This design was run with modified .lib files in place of the original ASAP7 PDK's. Gate delays, capacitances and power were changed (see the excerpt below), so these are not the results of the original ASAP7. The PDK's .lef, .gds and wire RC files are unchanged.

<file path="src/rtl/instr_fetch_unit_pkg.sv">
`default_nettype none
// fetch_pkg: widths, reset vector, FSM state encoding and buffer entry type
// shared by the instruction fetch stage.
package fetch_pkg;

  localparam int WORD_SIZE    = 10;
  localparam int ADDRESS_SIZE = 8;

  localparam logic [ADDRESS_SIZE-1:0] RESET_VECTOR = 8'h00;

  typedef enum logic [1:0] {
    BOOT = 2'd0,
    RUN  = 2'd1,
    IDLE = 2'd2
  } fetch_state_t;

  typedef struct packed {
    logic [ADDRESS_SIZE-1:0] pc;
    logic [WORD_SIZE-1:0]    word;
  } fetch_entry_t;

  // Sequential successor; wraps from the top of program memory back to 0.
  function automatic logic [ADDRESS_SIZE-1:0] pc_next(input logic [ADDRESS_SIZE-1:0] pc);
    return pc + ADDRESS_SIZE'(1);
  endfunction

endpackage
`default_nettype wire

</file>
<file path="src/rtl/instr_fetch_unit_if.sv">
`default_nettype none
// instr_fetch_unit_if: program-memory read port, branch redirect and
// ready/valid instruction hand-off between fetch and the rest of the core.
interface instr_fetch_unit_if
  import fetch_pkg::*;
#(
  parameter int DATA_W = WORD_SIZE,
  parameter int ADDR_W = ADDRESS_SIZE
) ();

  logic              run;
  logic [ADDR_W-1:0] mem_address;
  logic              mem_read;
  logic [DATA_W-1:0] mem_data;
  logic              redirect;
  logic [ADDR_W-1:0] redirect_pc;
  logic [DATA_W-1:0] instr;
  logic [ADDR_W-1:0] instr_pc;
  logic              instr_valid;
  logic              instr_ready;

  modport master (
    input  run,
    input  mem_data,
    input  redirect,
    input  redirect_pc,
    input  instr_ready,
    output mem_address,
    output mem_read,
    output instr,
    output instr_pc,
    output instr_valid
  );

  modport slave (
    output run,
    output mem_data,
    output redirect,
    output redirect_pc,
    output instr_ready,
    input  mem_address,
    input  mem_read,
    input  instr,
    input  instr_pc,
    input  instr_valid
  );

endinterface
`default_nettype wire

</file>
<file path="src/rtl/instr_fetch_unit_buffer.sv">
`default_nettype none
// fetch_buffer: synchronous FIFO of fetched {pc, word} entries; flush wins
// over push, and push into a full buffer is accepted only alongside a pop.
module fetch_buffer
  import fetch_pkg::*;
#(
  parameter  int DEPTH = 2,
  localparam int PTR_W = (DEPTH > 1) ? $clog2(DEPTH) : 1,
  localparam int CNT_W = $clog2(DEPTH + 1)
) (
  input  logic             clk,
  input  logic             rst,
  input  logic             push_i,
  input  fetch_entry_t     push_data_i,
  input  logic             pop_i,
  input  logic             flush_i,
  output fetch_entry_t     head_o,
  output logic [CNT_W-1:0] count_o,
  output logic             full_o,
  output logic             empty_o
);

  if (DEPTH < 2) begin : g_depth_check
    $error("fetch_buffer: DEPTH must be at least 2");
  end

  fetch_entry_t     mem_q [DEPTH];
  logic [PTR_W-1:0] wr_ptr_q, wr_ptr_d;
  logic [PTR_W-1:0] rd_ptr_q, rd_ptr_d;
  logic [CNT_W-1:0] count_q, count_d;
  logic             do_push;
  logic             do_pop;

  function automatic logic [PTR_W-1:0] ptr_inc(input logic [PTR_W-1:0] p);
    return (p == PTR_W'(DEPTH - 1)) ? '0 : p + PTR_W'(1);
  endfunction

  assign empty_o = (count_q == '0);
  assign full_o  = (count_q == CNT_W'(DEPTH));
  assign count_o = count_q;
  assign head_o  = mem_q[rd_ptr_q];

  assign do_pop  = pop_i && !empty_o;
  assign do_push = push_i && (!full_o || do_pop);

  always_comb begin
    wr_ptr_d = wr_ptr_q;
    rd_ptr_d = rd_ptr_q;
    count_d  = count_q;
    if (flush_i) begin
      wr_ptr_d = '0;
      rd_ptr_d = '0;
      count_d  = '0;
    end else begin
      if (do_push) wr_ptr_d = ptr_inc(wr_ptr_q);
      if (do_pop)  rd_ptr_d = ptr_inc(rd_ptr_q);
      case ({do_push, do_pop})
        2'b10:   count_d = count_q + CNT_W'(1);
        2'b01:   count_d = count_q - CNT_W'(1);
        default: count_d = count_q;
      endcase
    end
  end

  always_ff @(posedge clk) begin
    if (rst) begin
      wr_ptr_q <= '0;
      rd_ptr_q <= '0;
      count_q  <= '0;
    end else begin
      wr_ptr_q <= wr_ptr_d;
      rd_ptr_q <= rd_ptr_d;
      count_q  <= count_d;
    end
  end

  // Storage needs no reset: occupancy alone decides what is visible.
  always_ff @(posedge clk) begin
    if (do_push && !flush_i) begin
      mem_q[wr_ptr_q] <= push_data_i;
    end
  end

endmodule
`default_nettype wire

</file>
<file path="src/rtl/instr_fetch_unit.sv">
`default_nettype none
// instr_fetch_unit: program counter, boot/run/idle sequencing and read issue
// into a one-cycle-latency program memory, buffered into a ready/valid stream.
module instr_fetch_unit #(
  parameter int word_size    = fetch_pkg::WORD_SIZE,
  parameter int address_size = fetch_pkg::ADDRESS_SIZE,
  parameter logic [address_size-1:0] RESET_VECTOR = fetch_pkg::RESET_VECTOR,
  parameter int DEPTH        = 2
) (
  input logic                clk,
  input logic                rst,
  instr_fetch_unit_if.master bus
);

  import fetch_pkg::*;

  localparam int CNT_W = $clog2(DEPTH + 1);

  if (word_size != WORD_SIZE || address_size != ADDRESS_SIZE) begin : g_width_check
    $error("instr_fetch_unit: word_size/address_size must match fetch_pkg");
  end

  fetch_state_t            state_q, state_d;
  logic [address_size-1:0] fetch_pc_q, fetch_pc_d;
  logic [address_size-1:0] tag_q, tag_d;
  logic                    inflight_q, inflight_d;

  fetch_entry_t            push_entry;
  fetch_entry_t            head;
  logic [CNT_W-1:0]        count;
  logic                    full;
  logic                    empty;
  logic                    pop;
  logic                    issue;
  logic                    room;
  logic [CNT_W:0]          demand;

  assign pop    = !empty && bus.instr_ready;
  assign demand = (CNT_W + 1)'(count) + (CNT_W + 1)'(inflight_q);
  // With a pop this cycle the only way to run out of room is a full buffer
  // that is also about to receive the in-flight word.
  assign room   = pop ? !(full && inflight_q) : (demand < (CNT_W + 1)'(DEPTH));
  assign issue  = (state_q == RUN) && bus.run && !bus.redirect && room;

  always_comb begin
    state_d = state_q;
    case (state_q)
      BOOT:    state_d = bus.run ? RUN : IDLE;
      RUN:     if (!bus.run) state_d = IDLE;
      IDLE:    if (bus.run)  state_d = RUN;
      default: state_d = BOOT;
    endcase
    if (bus.redirect) state_d = state_q;
  end

  always_comb begin
    fetch_pc_d = fetch_pc_q;
    tag_d      = tag_q;
    inflight_d = 1'b0;
    if (bus.redirect) begin
      fetch_pc_d = bus.redirect_pc;
    end else if (issue) begin
      fetch_pc_d = pc_next(fetch_pc_q);
      tag_d      = fetch_pc_q;
      inflight_d = 1'b1;
    end
  end

  always_ff @(posedge clk) begin
    if (rst) begin
      state_q    <= BOOT;
      fetch_pc_q <= RESET_VECTOR;
      tag_q      <= '0;
      inflight_q <= 1'b0;
    end else begin
      state_q    <= state_d;
      fetch_pc_q <= fetch_pc_d;
      tag_q      <= tag_d;
      inflight_q <= inflight_d;
    end
  end

  always_comb begin
    push_entry      = '0;
    push_entry.pc   = tag_q;
    push_entry.word = bus.mem_data;
  end

  fetch_buffer #(
    .DEPTH (DEPTH)
  ) u_buffer (
    .clk         (clk),
    .rst         (rst),
    .push_i      (inflight_q),
    .push_data_i (push_entry),
    .pop_i       (pop),
    .flush_i     (bus.redirect),
    .head_o      (head),
    .count_o     (count),
    .full_o      (full),
    .empty_o     (empty)
  );

  assign bus.mem_address = fetch_pc_q;
  assign bus.mem_read    = issue;
  assign bus.instr_valid = !empty;
  assign bus.instr       = empty ? '0 : head.word;
  assign bus.instr_pc    = empty ? '0 : head.pc;

endmodule
`default_nettype wire

</file>
<file path="src/flat_wrapper.sv">
// flat-port wrapper written by rule: the top's interface ports become plain ports
module instr_fetch_unit_flat import fetch_pkg::*;
#(
  parameter int word_size    = fetch_pkg::WORD_SIZE,
  parameter int address_size = fetch_pkg::ADDRESS_SIZE,
  parameter logic [address_size-1:0] RESET_VECTOR = fetch_pkg::RESET_VECTOR,
  parameter int DEPTH        = 2
)
  (clk, rst, bus_run, bus_mem_data, bus_redirect, bus_redirect_pc, bus_instr_ready, bus_mem_address, bus_mem_read, bus_instr, bus_instr_pc, bus_instr_valid);
  instr_fetch_unit_if #(.DATA_W(WORD_SIZE), .ADDR_W(ADDRESS_SIZE)) bus_i ();
  input logic clk;
  input logic rst;
  input wire logic [$bits(bus_i.run)-1:0] bus_run;
  input wire logic [$bits(bus_i.mem_data)-1:0] bus_mem_data;
  input wire logic [$bits(bus_i.redirect)-1:0] bus_redirect;
  input wire logic [$bits(bus_i.redirect_pc)-1:0] bus_redirect_pc;
  input wire logic [$bits(bus_i.instr_ready)-1:0] bus_instr_ready;
  output wire logic [$bits(bus_i.mem_address)-1:0] bus_mem_address;
  output wire logic [$bits(bus_i.mem_read)-1:0] bus_mem_read;
  output wire logic [$bits(bus_i.instr)-1:0] bus_instr;
  output wire logic [$bits(bus_i.instr_pc)-1:0] bus_instr_pc;
  output wire logic [$bits(bus_i.instr_valid)-1:0] bus_instr_valid;
  assign bus_i.run = bus_run;
  assign bus_i.mem_data = bus_mem_data;
  assign bus_i.redirect = bus_redirect;
  assign bus_i.redirect_pc = bus_redirect_pc;
  assign bus_i.instr_ready = bus_instr_ready;
  assign bus_mem_address = bus_i.mem_address;
  assign bus_mem_read = bus_i.mem_read;
  assign bus_instr = bus_i.instr;
  assign bus_instr_pc = bus_i.instr_pc;
  assign bus_instr_valid = bus_i.instr_valid;
  instr_fetch_unit #(.word_size(word_size), .address_size(address_size), .RESET_VECTOR(RESET_VECTOR), .DEPTH(DEPTH)) u_core (.clk(clk), .rst(rst), .bus(bus_i));
endmodule
</file>
<file path="config.mk">
export PLATFORM = asap7
export DESIGN_NAME = instr_fetch_unit_flat
export DESIGN_NICKNAME = d
export VERILOG_FILES = /design/src/rtl/instr_fetch_unit_pkg.sv /design/src/rtl/instr_fetch_unit_if.sv /design/src/rtl/instr_fetch_unit_buffer.sv /design/src/rtl/instr_fetch_unit.sv /design/src/flat_wrapper.sv
export SDC_FILE = /design/constraint.sdc
export NUM_CORES = 1
export LEC_CHECK = 0
export ABC_AREA = 0
export BC_NLDM_LIB_FILES = /design/modified/asap7sc7p5t_AO_RVT_FF_nldm_211120.lib /design/modified/asap7sc7p5t_INVBUF_RVT_FF_nldm_220122.lib /design/modified/asap7sc7p5t_OA_RVT_FF_nldm_211120.lib /design/modified/asap7sc7p5t_SIMPLE_RVT_FF_nldm_211120.lib /design/modified/asap7sc7p5t_SEQ_RVT_FF_nldm_220123.lib
export BUFFER_PORTS_ARGS = -buffer_cell BUFx2_ASAP7_75t_R
export CAP_MARGIN = 25
export CORE_MARGIN = 1
export CORE_UTILIZATION = 40
export CORNER = BC
export CTS_BUF_LIST = BUFx4_ASAP7_75t_R
export CTS_CLUSTER_SIZE = 12
export DETAILED_ROUTE_END_ITERATION = 6
export PLACE_DENSITY = 0.66
export SKIP_LAST_GASP = 1
export SLEW_MARGIN = 20
export SYNTH_ARGS = -nofsm -noshare
export SYNTH_HDL_FRONTEND = slang
export SYNTH_SLANG_ARGS = --single-unit
</file>
<file path="constraint.sdc">
# times in ps, capacitances in fF
create_clock -name clk -period 330 [get_ports clk]
set_input_delay 66 -clock clk [delete_from_list [all_inputs] [get_ports clk]]
set_output_delay 66 -clock clk [all_outputs]
set_load 2 [all_outputs]
</file>
<file path="asap7_excerpts/config.mk">
# Excerpt of asap7/config.mk
# A value set with ?= is a default, which the design's own settings replace.
export DONT_USE_CELLS          = *x1p*_ASAP7* *xp*_ASAP7*
export DONT_USE_CELLS          += SDF* ICG*
export IO_PLACER_H             ?= M4
export IO_PLACER_V             ?= M5
export PLACE_DENSITY ?= 0.60
export MIN_ROUTING_LAYER       ?= M2
export MIN_CLK_ROUTING_LAYER   ?= M4
export MAX_ROUTING_LAYER       ?= M7
</file>
<file path="asap7_excerpts/tech.lef">
# Excerpt of asap7/lef/asap7_tech_1x_201209.lef
LAYER M1
  TYPE ROUTING ;
  DIRECTION VERTICAL ;
  PITCH 0.036 ;
  WIDTH 0.018 ;
END M1
LAYER M2
  TYPE ROUTING ;
  DIRECTION HORIZONTAL ;
  WIDTH 0.018 ;
  PITCH 0.045 0.036 ;
END M2
LAYER M3
  TYPE ROUTING ;
  DIRECTION VERTICAL ;
  PITCH 0.036 ;
  WIDTH 0.018 ;
END M3
LAYER M4
  TYPE ROUTING ;
  DIRECTION HORIZONTAL ;
  PITCH 0.048 ;
  WIDTH 0.024 ;
END M4
LAYER M5
  TYPE ROUTING ;
  DIRECTION VERTICAL ;
  PITCH 0.048 ;
  WIDTH 0.024 ;
END M5
LAYER M6
  TYPE ROUTING ;
  DIRECTION HORIZONTAL ;
  PITCH 0.064 ;
  WIDTH 0.032 ;
END M6
LAYER M7
  TYPE ROUTING ;
  DIRECTION VERTICAL ;
  PITCH 0.064 ;
  WIDTH 0.032 ;
  TYPE ROUTING ;
  DIRECTION VERTICAL ;
END M7
# Excerpt of asap7/lef/asap7sc7p5t_28_R_1x_220121a.lef
SITE asap7sc7p5t
  CLASS CORE ;
  SIZE 0.054 BY 0.270 ;
END asap7sc7p5t
</file>
<file path="asap7_excerpts/setRC.tcl">
# Excerpt of asap7/setRC.tcl
# kohm/um and fF/um, for estimates until the routed wires are extracted.
set_layer_rc -layer M2 -resistance 4.62311E-02 -capacitance 1.84542E-01
set_layer_rc -layer M3 -resistance 3.63251E-02 -capacitance 1.53955E-01
set_layer_rc -layer M4 -resistance 2.03083E-02 -capacitance 1.89434E-01
set_layer_rc -layer M5 -resistance 1.93005E-02 -capacitance 1.71593E-01
set_layer_rc -layer M6 -resistance 1.18619E-02 -capacitance 1.76146E-01
set_layer_rc -layer M7 -resistance 1.25311E-02 -capacitance 1.47030E-01
set_wire_rc -signal -resistance 3.23151E-02 -capacitance 1.73323E-01
set_wire_rc -clock -resistance 5.13971E-02 -capacitance 1.44549E-01
</file>
<file path="asap7_excerpts/modified/cells.lib">
/* modified .lib (not the original values) */
/* Excerpt of the modified library that the flow read. Cells: for some kinds of gate, the type with
   the most total area after synthesis. It also covers part of the worst setup path after layout.
   Delay tables are given for some arcs of that path, cut to the rows and columns near its slews and
   loads. Of an arc's conditions, only those that set its delay on the path are kept. Further tables
   are examples, with their first few index points only. All files have the units and conditions of
   the first. Other cells, attributes and tables are omitted. */
/* /design/modified/asap7sc7p5t_AO_RVT_FF_nldm_211120.lib (modified) */
library (asap7sc7p5t_AO_RVT_FF_nldm_211120) {
  delay_model : table_lookup;
  capacitive_load_unit (1,ff);
  leakage_power_unit : "1pW";
  time_unit : "1ps";
  voltage_unit : "1V";
  input_threshold_pct_fall : 50;
  input_threshold_pct_rise : 50;
  nom_voltage : 0.77;
  output_threshold_pct_fall : 50;
  output_threshold_pct_rise : 50;
  slew_lower_threshold_pct_fall : 10;
  slew_lower_threshold_pct_rise : 10;
  slew_upper_threshold_pct_fall : 90;
  slew_upper_threshold_pct_rise : 90;
  lu_table_template (delay_template_7x7_x1) {
    variable_1 : input_net_transition;
    variable_2 : total_output_net_capacitance;
  }
  power_lut_template (power_template_7x7_x1) {
    variable_1 : input_transition_time;
    variable_2 : total_output_net_capacitance;
  }
  cell (AOI21x1_ASAP7_75t_R) {
    area : 0.11664;
    leakage_power () {
      value : 167.241;
    }
    pin (Y) {
      direction : output;
      function : "(!A1 * !B) + (!A2 * !B)";
      timing () {
        related_pin : "A1";
        timing_sense : negative_unate;
        timing_type : combinational;
        cell_rise (delay_template_7x7_x1) {
          index_1 ("5, 10");
          index_2 ("0.36, 0.72, 1.44");
          values ( \
            "9.07157, 10.6466, 13.6477", \
            "10.5007, 12.2517, 15.3047" \
          );
        }
      }
      internal_power () {
        related_pin : "B";
        when : "(!A1 * !A2)";
        rise_power (power_template_7x7_x1) {
          index_1 ("5, 10, 20");
          index_2 ("0.36, 0.72, 1.44");
          values ( \
            "0.360528, 0.365836, 0.371353", \
            "0.354461, 0.357406, 0.3626", \
            "0.359173, 0.360226, 0.362116" \
          );
        }
      }
    }
    pin (A1) {
      direction : input;
      capacitance : 0.991832;
      rise_capacitance : 0.978624;
      fall_capacitance : 0.991832;
    }
    pin (A2) {
      direction : input;
      capacitance : 0.871816;
      rise_capacitance : 0.871072;
      fall_capacitance : 0.871816;
    }
    pin (B) {
      direction : input;
      capacitance : 0.993296;
      rise_capacitance : 0.993296;
      fall_capacitance : 0.991304;
    }
  }
}
/* /design/modified/asap7sc7p5t_INVBUF_RVT_FF_nldm_220122.lib (modified) */
library (asap7sc7p5t_INVBUF_RVT_FF_nldm_211120) {
  lu_table_template (delay_template_7x7_x1) {
    variable_1 : input_net_transition;
    variable_2 : total_output_net_capacitance;
  }
  cell (BUFx2_ASAP7_75t_R) {
    area : 0.0729;
    leakage_power () {
      value : 120.9;
    }
    pin (Y) {
      direction : output;
      function : "A";
    }
    pin (A) {
      direction : input;
      capacitance : 0.657828;
      rise_capacitance : 0.657828;
      fall_capacitance : 0.657445;
    }
  }
  cell (BUFx3_ASAP7_75t_R) {
    area : 0.08748;
    pin (Y) {
      direction : output;
      function : "A";
      timing () {
        related_pin : "A";
        timing_sense : positive_unate;
        timing_type : combinational;
        cell_fall (delay_template_7x7_x1) {
          index_1 ("5, 10, 20, 40");
          index_2 ("1.44, 2.88");
          values ( \
            "16.9237, 19.1621", \
            "19.167, 21.4071", \
            "23.4542, 25.689", \
            "29.8251, 32.239" \
          );
        }
      }
    }
    pin (A) {
      direction : input;
      capacitance : 0.790605;
      rise_capacitance : 0.790437;
      fall_capacitance : 0.790605;
    }
  }
  cell (INVx1_ASAP7_75t_R) {
    area : 0.04374;
    leakage_power () {
      value : 91.6515;
    }
    pin (Y) {
      direction : output;
      function : "!A";
    }
    pin (A) {
      direction : input;
      capacitance : 0.820459;
      rise_capacitance : 0.820414;
      fall_capacitance : 0.820459;
    }
  }
  cell (INVx4_ASAP7_75t_R) {
    area : 0.08748;
    pin (Y) {
      direction : output;
      function : "!A";
      timing () {
        related_pin : "A";
        timing_sense : negative_unate;
        timing_type : combinational;
        cell_fall (delay_template_7x7_x1) {
          index_1 ("5, 10, 20");
          index_2 ("2.88, 5.76, 11.52");
          values ( \
            "4.98031, 6.87848, 10.5394", \
            "6.18382, 8.53538, 12.3065", \
            "7.77181, 10.8394, 15.5651" \
          );
        }
      }
    }
    pin (A) {
      direction : input;
      capacitance : 3.11196;
      rise_capacitance : 3.11196;
      fall_capacitance : 3.10753;
    }
  }
}
/* /design/modified/asap7sc7p5t_OA_RVT_FF_nldm_211120.lib (modified) */
library (asap7sc7p5t_OA_RVT_FF_nldm_211120) {
  lu_table_template (delay_template_7x7_x1) {
    variable_1 : input_net_transition;
    variable_2 : total_output_net_capacitance;
  }
  power_lut_template (power_template_7x7_x1) {
    variable_1 : input_transition_time;
    variable_2 : total_output_net_capacitance;
  }
  cell (OA211x2_ASAP7_75t_R) {
    area : 0.11664;
    leakage_power () {
      value : 168.101;
    }
    pin (Y) {
      direction : output;
      function : "(A1 * B * C) + (A2 * B * C)";
      timing () {
        related_pin : "C";
        timing_sense : positive_unate;
        timing_type : combinational;
        when : "(A1 * A2 * B)";
        cell_fall (delay_template_7x7_x1) {
          index_1 ("10, 20");
          index_2 ("1.44, 2.88");
          values ( \
            "43.2926, 47.6983", \
            "48.2465, 52.6596" \
          );
        }
      }
      internal_power () {
        related_pin : "C";
        when : "(!A1 * A2 * B)";
        rise_power (power_template_7x7_x1) {
          index_1 ("5, 10, 20");
          index_2 ("1.44, 2.88");
          values ( \
            "0.183822, 0.188627", \
            "0.182117, 0.18676", \
            "0.180001, 0.183924" \
          );
        }
      }
    }
    pin (A1) {
      direction : input;
      capacitance : 0.514108;
      rise_capacitance : 0.509807;
      fall_capacitance : 0.514108;
    }
    pin (A2) {
      direction : input;
      capacitance : 0.541898;
      rise_capacitance : 0.541564;
      fall_capacitance : 0.541898;
    }
    pin (B) {
      direction : input;
      capacitance : 0.415166;
      rise_capacitance : 0.415166;
      fall_capacitance : 0.408776;
    }
    pin (C) {
      direction : input;
      capacitance : 0.424898;
      rise_capacitance : 0.424898;
      fall_capacitance : 0.417185;
    }
  }
}
/* /design/modified/asap7sc7p5t_SIMPLE_RVT_FF_nldm_211120.lib (modified) */
library (asap7sc7p5t_SIMPLE_RVT_FF_nldm_250407) {
  lu_table_template (delay_template_7x7) {
    variable_1 : input_net_transition;
    variable_2 : total_output_net_capacitance;
  }
  cell (AND2x4_ASAP7_75t_R) {
    area : 0.1458;
    pin (Y) {
      direction : output;
      function : "(A * B)";
      timing () {
        related_pin : "A";
        timing_sense : positive_unate;
        timing_type : combinational;
        cell_rise (delay_template_7x7) {
          index_1 ("40, 80, 160");
          index_2 ("2.88, 5.76, 11.52");
          values ( \
            "25.8126, 29.2464, 35.1588", \
            "30.1623, 33.6908, 39.6865", \
            "35.1136, 38.8729, 45.0483" \
          );
        }
      }
    }
    pin (A) {
      direction : input;
      capacitance : 1.26368;
      rise_capacitance : 1.26368;
      fall_capacitance : 1.23836;
    }
    pin (B) {
      direction : input;
      capacitance : 1.21778;
      rise_capacitance : 1.21561;
      fall_capacitance : 1.21778;
    }
  }
  cell (AND3x1_ASAP7_75t_R) {
    area : 0.08748;
    cell_leakage_power : 82.5373;
    leakage_power () {
      value : 82.5373;
    }
    pin (Y) {
      direction : output;
      function : "(A * B * C)";
    }
    pin (A) {
      direction : input;
      capacitance : 0.731721;
      rise_capacitance : 0.730713;
      fall_capacitance : 0.731721;
    }
    pin (B) {
      direction : input;
      capacitance : 0.685941;
      rise_capacitance : 0.685941;
      fall_capacitance : 0.673429;
    }
    pin (C) {
      direction : input;
      capacitance : 0.722867;
      rise_capacitance : 0.722867;
      fall_capacitance : 0.709495;
    }
  }
  cell (NAND2x1_ASAP7_75t_R) {
    area : 0.08748;
    cell_leakage_power : 110.264;
    leakage_power () {
      value : 110.264;
    }
    pin (Y) {
      direction : output;
      function : "(!A) + (!B)";
      timing () {
        related_pin : "A";
        timing_sense : negative_unate;
        timing_type : combinational;
        cell_rise (delay_template_7x7) {
          index_1 ("5, 10");
          index_2 ("0.72, 1.44");
          values ( \
            "8.37534, 10.5378", \
            "10.1455, 12.3209" \
          );
        }
      }
    }
    pin (A) {
      direction : input;
      capacitance : 1.1653;
      rise_capacitance : 1.1653;
      fall_capacitance : 1.12893;
    }
    pin (B) {
      direction : input;
      capacitance : 1.16699;
      rise_capacitance : 1.16526;
      fall_capacitance : 1.16699;
    }
  }
  cell (NOR2x1_ASAP7_75t_R) {
    area : 0.08748;
    cell_leakage_power : 90.3696;
    leakage_power () {
      value : 90.3696;
    }
    pin (Y) {
      direction : output;
      function : "(!A * !B)";
      timing () {
        related_pin : "A";
        timing_sense : negative_unate;
        timing_type : combinational;
        cell_rise (delay_template_7x7) {
          index_1 ("5, 10, 20");
          index_2 ("0.72, 1.44");
          values ( \
            "9.54156, 12.1981", \
            "11.2554, 13.9967", \
            "13.4634, 16.7318" \
          );
        }
      }
    }
    pin (A) {
      direction : input;
      capacitance : 1.01318;
      rise_capacitance : 0.979058;
      fall_capacitance : 1.01318;
    }
    pin (B) {
      direction : input;
      capacitance : 1.0269;
      rise_capacitance : 1.0269;
      fall_capacitance : 1.02507;
    }
  }
  cell (OR3x1_ASAP7_75t_R) {
    area : 0.08748;
    cell_leakage_power : 125.228;
    leakage_power () {
      value : 125.228;
    }
    pin (Y) {
      direction : output;
      function : "(A) + (B) + (C)";
      timing () {
        related_pin : "A";
        timing_sense : positive_unate;
        timing_type : combinational;
        cell_rise (delay_template_7x7) {
          index_1 ("5, 10, 20");
          index_2 ("0.72, 1.44, 2.88");
          values ( \
            "10.8842, 13.152, 17.4027", \
            "12.4175, 14.6882, 18.947", \
            "14.5118, 16.8152, 21.1324" \
          );
        }
      }
    }
    pin (A) {
      direction : input;
      capacitance : 0.53603;
      rise_capacitance : 0.53603;
      fall_capacitance : 0.535023;
    }
    pin (B) {
      direction : input;
      capacitance : 0.502813;
      rise_capacitance : 0.493197;
      fall_capacitance : 0.502813;
    }
    pin (C) {
      direction : input;
      capacitance : 0.52994;
      rise_capacitance : 0.519194;
      fall_capacitance : 0.52994;
    }
  }
  cell (XOR2x2_ASAP7_75t_R) {
    area : 0.16038;
    cell_leakage_power : 274.433;
    leakage_power () {
      value : 274.433;
    }
    pin (Y) {
      direction : output;
      function : "(A * !B) + (!A * B)";
      timing () {
        related_pin : "A";
        timing_sense : non_unate;
        timing_type : combinational;
        cell_rise (delay_template_7x7) {
          index_1 ("5, 10, 20");
          index_2 ("1.44, 2.88");
          values ( \
            "26.9915, 30.0124", \
            "28.7061, 31.7317", \
            "31.6879, 34.7161" \
          );
        }
      }
    }
    pin (A) {
      direction : input;
      capacitance : 1.04562;
      rise_capacitance : 0.964655;
      fall_capacitance : 1.04562;
    }
    pin (B) {
      direction : input;
      capacitance : 1.13583;
      rise_capacitance : 1.13583;
      fall_capacitance : 1.12896;
    }
  }
}
/* /design/modified/asap7sc7p5t_SEQ_RVT_FF_nldm_220123.lib (modified) */
library (asap7sc7p5t_SEQ_RVT_FF_nldm_220123) {
  lu_table_template (delay_template_7x7) {
    variable_1 : input_net_transition;
    variable_2 : total_output_net_capacitance;
  }
  power_lut_template (passive_power_template_7x1) {
    variable_1 : input_transition_time;
  }
  cell (DFFHQNx1_ASAP7_75t_R) {
    area : 0.2916;
    leakage_power () {
      value : 251.666;
    }
    pin (QN) {
      direction : output;
      function : "IQN";
    }
    pin (CLK) {
      direction : input;
      capacitance : 0.50635;
      rise_capacitance : 0.501926;
      fall_capacitance : 0.50635;
      internal_power () {
        when : "(!D * !QN)";
        fall_power (passive_power_template_7x1) {
          index_1 ("5, 10");
          values ( \
            "0.875926, 0.868855" \
          );
        }
      }
    }
    pin (D) {
      direction : input;
      capacitance : 0.602709;
      rise_capacitance : 0.602709;
      fall_capacitance : 0.600678;
    }
    ff (IQN,IQNN) {
      clocked_on : "CLK";
      next_state : "!D";
    }
  }
  cell (DFFHQNx2_ASAP7_75t_R) {
    area : 0.30618;
    pin (QN) {
      direction : output;
      function : "IQN";
      timing () {
        related_pin : "CLK";
        timing_sense : non_unate;
        timing_type : rising_edge;
        cell_rise (delay_template_7x7) {
          index_1 ("10, 20, 40, 80");
          index_2 ("2.88, 5.76, 11.52");
          values ( \
            "73.4577, 83.5675, 99.8273", \
            "77.7009, 87.77, 104.012", \
            "83.8716, 93.9395, 110.182", \
            "91.8021, 101.876, 118.117" \
          );
        }
      }
    }
    pin (CLK) {
      direction : input;
      capacitance : 0.5063;
      rise_capacitance : 0.501893;
      fall_capacitance : 0.5063;
    }
    pin (D) {
      direction : input;
      capacitance : 0.602906;
      rise_capacitance : 0.602906;
      fall_capacitance : 0.600849;
    }
    ff (IQN,IQNN) {
      clocked_on : "CLK";
      next_state : "!D";
    }
  }
}
</file>
The following results are with the modified .lib, not the original.
Word level (Yosys, flattened, before mapping):

Memory sizes are Yosys's and may differ from the RTL's. A register that Yosys moved wholly into a read port is not among the register bits.
Cells that the tools add are included.

* register bits: 23
* bits in writable memories: 36
* input port bits: 23
* output and inout bits: 28
* word-level logic and storage cells: 60
* memories: 1

* add/subtract/negate cells: 6
* order comparisons: 1
* eq/ne operators: 7
* multiplexer cells: 17
* bitwise operators: 1
* reduce and logical (&&, ||, !) cells: 20

Memories
* u_core.u_buffer.mem_q: words 2, width 18, read ports 1, clocked after memory_dff 1, write ports 1, RTL line instr_fetch_unit_buffer.sv:27 `fetch_entry_t mem_q [DEPTH];`

Operators with widths (count)
* $mux 8: 3
* $mux 10: 1
* $add 8x1->8 const B: 1
* $logic_and 1x1->1: 8
* $mux 1: 8
* $eq 2x2->1 const B: 3
* $mux 2: 3
* $pmux 2 s3: 1
* $eq 2x1->1 const B: 2
* $logic_not 1->1: 4
* $logic_not 2->1: 2
* $ne 2x2->1 const B: 2
* $pmux 2 s2: 1
* $reduce_bool 2->1: 2
* $add 2x1->3: 1
* $lt 3x2->1 const B: 1
* $reduce_and 3->1: 1
* $add 1x1->1 const B: 2
* $add 2x1->2 const B: 1
* $reduce_and 2->1: 1
* $reduce_or 2->1: 1
* $sub 2x1->2 const B: 1
* $logic_or 1x1->1: 1
* $not 1->1: 1

Logic depth before layout (Yosys ltp):

* depth in word-level cells: 9
* mapped depth: 6
* gate-level depth less buffers: 5

Hierarchy:

From an unflattened synthesis, not the netlist that was laid out.

* cell total of the unflattened synthesis: 363
* area total of the unflattened synthesis: 44.775 sq um

By module, submodules not included
* fetch_buffer: instances 1, cells each 212, area each 27.585 sq um, sequential area each 11.956 sq um
* instr_fetch_unit: instances 1, cells each 151, area each 17.190 sq um, sequential area each 5.540 sq um

Worst setup path after synthesis:

No wires, ideal clock.

* path type: reg-to-output
* from: register u_core.u_buffer.count_q[0] (netlist: u_core.u_buffer.count_o[0])
* to: output port bus_instr[1]
* arrival time: 228.1 ps
* data required time: 264.0 ps
* slack: 35.9 ps
* cell stages (with the launch flop): 6
* path buffers: 2
* path through: DFFHQNx1 -> AND2x4 -> INVx2 -> BUFx2 -> BUFx2 -> OA211x2

* longest elaborated chain between the ends: 2

Ends and longest elaborated chain
* start, declared: RTL line instr_fetch_unit_buffer.sv:30 `logic [CNT_W-1:0] count_q, count_d;`
* start signal, assigned: RTL line instr_fetch_unit_buffer.sv:73 `count_q <= count_d;`
* $logic_not 2->1: RTL line instr_fetch_unit_buffer.sv:38 `assign empty_o = (count_q == '0);`
* $mux 10: RTL line instr_fetch_unit.sv:107 `assign bus.instr = empty ? '0 : head.word;`
* end, declared: RTL line flat_wrapper.sv:20 `output wire logic [$bits(bus_i.instr)-1:0] bus_instr;`

No other way between the ends.

Final worst setup path:

* from: register u_core.u_buffer.count_q[1] (netlist: u_core.u_buffer.count_o[1])
* to: output port bus_instr[4]

Same word-level chain as after synthesis.

Use of the excerpt's cells after synthesis:

Cells by type
* DFFHQNx1: count 60, area of all instances 17.496 sq um
* OA211x2: count 31, area of all instances 3.616 sq um
* AOI21x1: count 28, area of all instances 3.266 sq um
* OR3x1: count 31, area of all instances 2.712 sq um
* INVx1: count 45, area of all instances 1.968 sq um
* AND3x1: count 21, area of all instances 1.837 sq um
* NAND2x1: count 21, area of all instances 1.837 sq um
* BUFx2: count 18, area of all instances 1.312 sq um
* NOR2x1: count 9, area of all instances 0.787 sq um
* XOR2x2: count 2, area of all instances 0.321 sq um
* BUFx3: count 3, area of all instances 0.262 sq um
* AND2x4: count 1, area of all instances 0.146 sq um
* types not in the excerpt (16): count 76, area of all instances 8.121 sq um
* total: count 346, area of all instances 43.682 sq um

Worst setup path after layout, arc by arc:

Extracted parasitics: loads include the wires, and delays are computed at the effective capacitance, not at the whole load.

* path type: reg-to-output
* clock arrival at the launching flip-flop: 66.4 ps

Arcs
* DFFHQNx2: timing arc CLK->QN, edges rise->rise, wire delay to the input 0.0 ps, slew at the input 23.3 ps, output load 4.37 fF, cell delay 83.7 ps, arrival at the output 150.1 ps
* AND2x4: timing arc A->Y, edges rise->rise, wire delay to the input 0.3 ps, slew at the input 41.8 ps, output load 4.18 fF, cell delay 27.4 ps, arrival at the output 177.9 ps
* INVx4: timing arc A->Y, edges rise->fall, wire delay to the input 0.4 ps, slew at the input 14.8 ps, output load 4.46 fF, cell delay 8.2 ps, arrival at the output 186.4 ps
* BUFx6f: timing arc A->Y, edges fall->fall, wire delay to the input 0.3 ps, slew at the input 10.9 ps, output load 6.46 fF, cell delay 21.3 ps, arrival at the output 208.0 ps
* OA211x2: timing arc C->Y, edges fall->fall, wire delay to the input 0.9 ps, slew at the input 13.4 ps, output load 1.44 fF, cell delay 44.9 ps, arrival at the output 253.8 ps
* BUFx3: timing arc A->Y, edges fall->fall, wire delay to the input 0.2 ps, slew at the input 16.7 ps, output load 2.10 fF, cell delay 23.0 ps, arrival at the output 277.1 ps

* arrival time: 277.2 ps
* data required time: 264.0 ps
* slack: -13.2 ps

The following results are with the modified .lib, not the original.
==> metrics <==
final clock skew=4.00 ps; drt first-iter violations=79; M4 wire length=71 um; gp weighted congestion=0.507; utilization after layout=0.480; total of max-cap violations=0; area fraction of the dominant cell type after synthesis=0.401; clock-pin slew of the registers on the worst-case setup and hold paths=24 ps; slowest cell on the critical path=DFFHQNx2; dominant cells by area after synthesis=DFFHQNx1 40%, OA211x2 8.3%, AOI21x1 7.5%, OR3x1 6.2%, OA21x2 5.6%; largest driver fanout on the critical path=10; routed len/inst=1.75 um; #FFs+latches synth=60; setup repair after global routing missed its margin=true; quantity of I/O buffers inserted on ports=50; Placed Instances=463; amount of wire on M3 after detailed routing=408 um; post-route DRC violation count=0; Post-Route Hold Slack=15.0 ps; final global-route overflow total=0; first-pass GRT wire length=1410 um; static leakage=56.1 nW; number of antenna repair diodes=0; number of distinct library cells after synthesis=28; number of standard cells in the layout, taps in and fillers out=483; category of the worst setup path launch point=register; type of the most critical hold path=in -> reg; die outline width=12.5 um; Max Buffers Root-to-Sink=2; post-synth net total=369; critical-path cell list=AND2x4, INVx4, BUFx6f, OA211x2, BUFx3; placement-stage worst setup slack=16.0 ps; area growth from synthesis to layout=17.6%; worst path setup slack after routing=-13.2 ps; longest individual stage delay on the worst path=84 ps; most common cell after layout, fill and taps aside=DFFHQNx1; total number of yosys warnings=1; final count of negative-setup-slack endpoints=19; power density of the placed cells=13700 nW/um2; Slew Limit Fails=0; floorplan die height=12.5 um; Min Clock Period, post-route=343 ps; detailed placement HPWL=593 um; maximum clock rate=2910 MHz; Initial Util=0.409; Setup crit end kind=output pin; share of post-route cells with drive strength above 1=0.393; total global-route track usage=0.0699; average cell area after synthesis=0.126 um2; share of the clock period used by the worst path=1.04; largest net degree at the start of global routing=28; Root Buffer Master=BUFx4; core area=107 um2; Worst R2R Setup Slack=20 ps; arrival time of the worst setup path=277 ps; clock latency reported for the late side of the worst-skew pair=68 ps; overall power after layout=0.701 mW; worst slew slack as a fraction of its limit=0.720; # nets final=425; Initial DRT Pass Iterations=3; TritonCTS Sinks=60; Mapped Cells=346; status=finished with violations; required time of the critical path=264 ps; ANT nets after route=0; Crit Path Category=reg -> out; TritonCTS clock tree=done; Rows=38; placed inst area=49.0 um2; violated checks=negative setup slack; peak supply drop=3.62 mV; die area=155 um2; highest-count cells in the layout ignoring fill and taps=57 x DFFHQNx1, 45 x INVx1, 33 x BUFx3; number of clock buffers inserted by TritonCTS=9; via count of the first global-routing pass=3081; Final Hold Fails=0; Setup Total Neg Slack=-167 ps; boundary pin count=51; most area-hungry cell type in the Yosys netlist=DFFHQNx1; final wirelength=844 um; via count=3215; transition time of the tightest slew-check pin=89.5 ps; Synth Cell Area=43.7 um2; average vias per placed instance=6.66; M2 routed wirelength after detailed routing=347 um; fin area=51.4 um2; fraction of the yosys area taken by sequential cells=0.401; CTS H-tree lvls=3
## per-layer routing
| metal | track usage | part of all wire |
|---|---|---|
| M5 | 0.0133 | 0.019 |
| M2 | 0.163 | 0.41 |
| M6 | 0 | 0 |
| M3 | 0.135 | 0.48 |
| M4 | 0.0300 | 0.084 |
| M7 | 0 | 0 |
## layout make-up
| class | count | area (um2) |
|---|---|---|
| fill | 578 | 55.6 |
| multi-input combinational | 217 | 22.5 |
| sequential | 60 | 17.5 |
| timing repair buffer | 67 | 5.55 |
| tap | 76 | 2.22 |
| inverter | 47 | 2.11 |
| clock buffer | 9 | 0.919 |
| clock inverter | 7 | 0.554 |
## synthesized netlist by cell type
cell type / count
AND3x1: 21
AND2x2: 5
OA211x2: 31
NAND2x1: 21
AO21x1: 14
BUFx3: 3
OR2x2: 2
AOI221x1: 1
BUFx6f: 1
OAI21x1: 2
AND2x4: 1
NOR2x1: 9
OA21x2: 24
NOR3x1: 1
OR3x1: 31
NOR2x2: 2
INVx2: 2
BUFx2: 18
OR4x1: 8
AND4x1: 7
OA31x2: 1
OR5x1: 3
XOR2x2: 2
AO211x2: 2
AOI21x1: 28
DFFHQNx1: 60
INVx1: 45
AND5x1: 1
## worst max-delay path: cells and delay by family (launching register included)
kind	cells	cell delay, ps
buffers and inverters	3	52
and+or+nand+nor	1	27
DFF	1	84
AOI/OAI and AO/OA	1	45
## path summary, 6_finish.rpt
path / start / cells past startpoint / end
setup reg to reg: u_core.u_buffer.count_o[1] / 6 / u_core.u_buffer.mem_q[0][15]
hold reg to reg: u_core.u_buffer.mem_q[0][14] / 1 / u_core.u_buffer.mem_q[0][14]
hold / removal: bus_mem_data[3] / 2 / u_core.u_buffer.mem_q[0][3]
setup / recovery: u_core.u_buffer.count_o[1] / 5 / bus_instr[4]
## cell families after synthesis
logic type | Yosys count | share of synthesized area
flops | 60 | 0.401
compound gates | 103 | 0.267
buf+inv | 69 | 0.0871
xor+xnor | 2 | 0.00734
simple gates | 112 | 0.238
## flip-flops by register name, summed over array words and instances (netlist names), named ones only
register and cells:
u_core.u_buffer.rd_ptr_q 1, u_core.state_q 2, u_core.u_buffer.count_o 2, u_core.bus.mem_address 8, u_core.inflight_q 1, u_core.u_buffer.mem_q 36
u_core.u_buffer.wr_ptr_q 1, u_core.tag_q 8
## where the power goes
part           switching [mW]  internal (mW)
clock network           0.118         0.0999
registers              0.0241          0.376
logic                  0.0344         0.0486
total                   0.177          0.524
## repair_timing
| action | CTS | global route |
|---|---|---|
| pin swaps | 4 | 1 |
| setup buffers | 2 | 1 |
| resized for setup | 29 | 1 |
| hold buffers | 0 | 0 |
| gates cloned | 1 | 0 |
| setup endpoints to repair | 20 | 19 |
(Power assumes the default switching activity.)
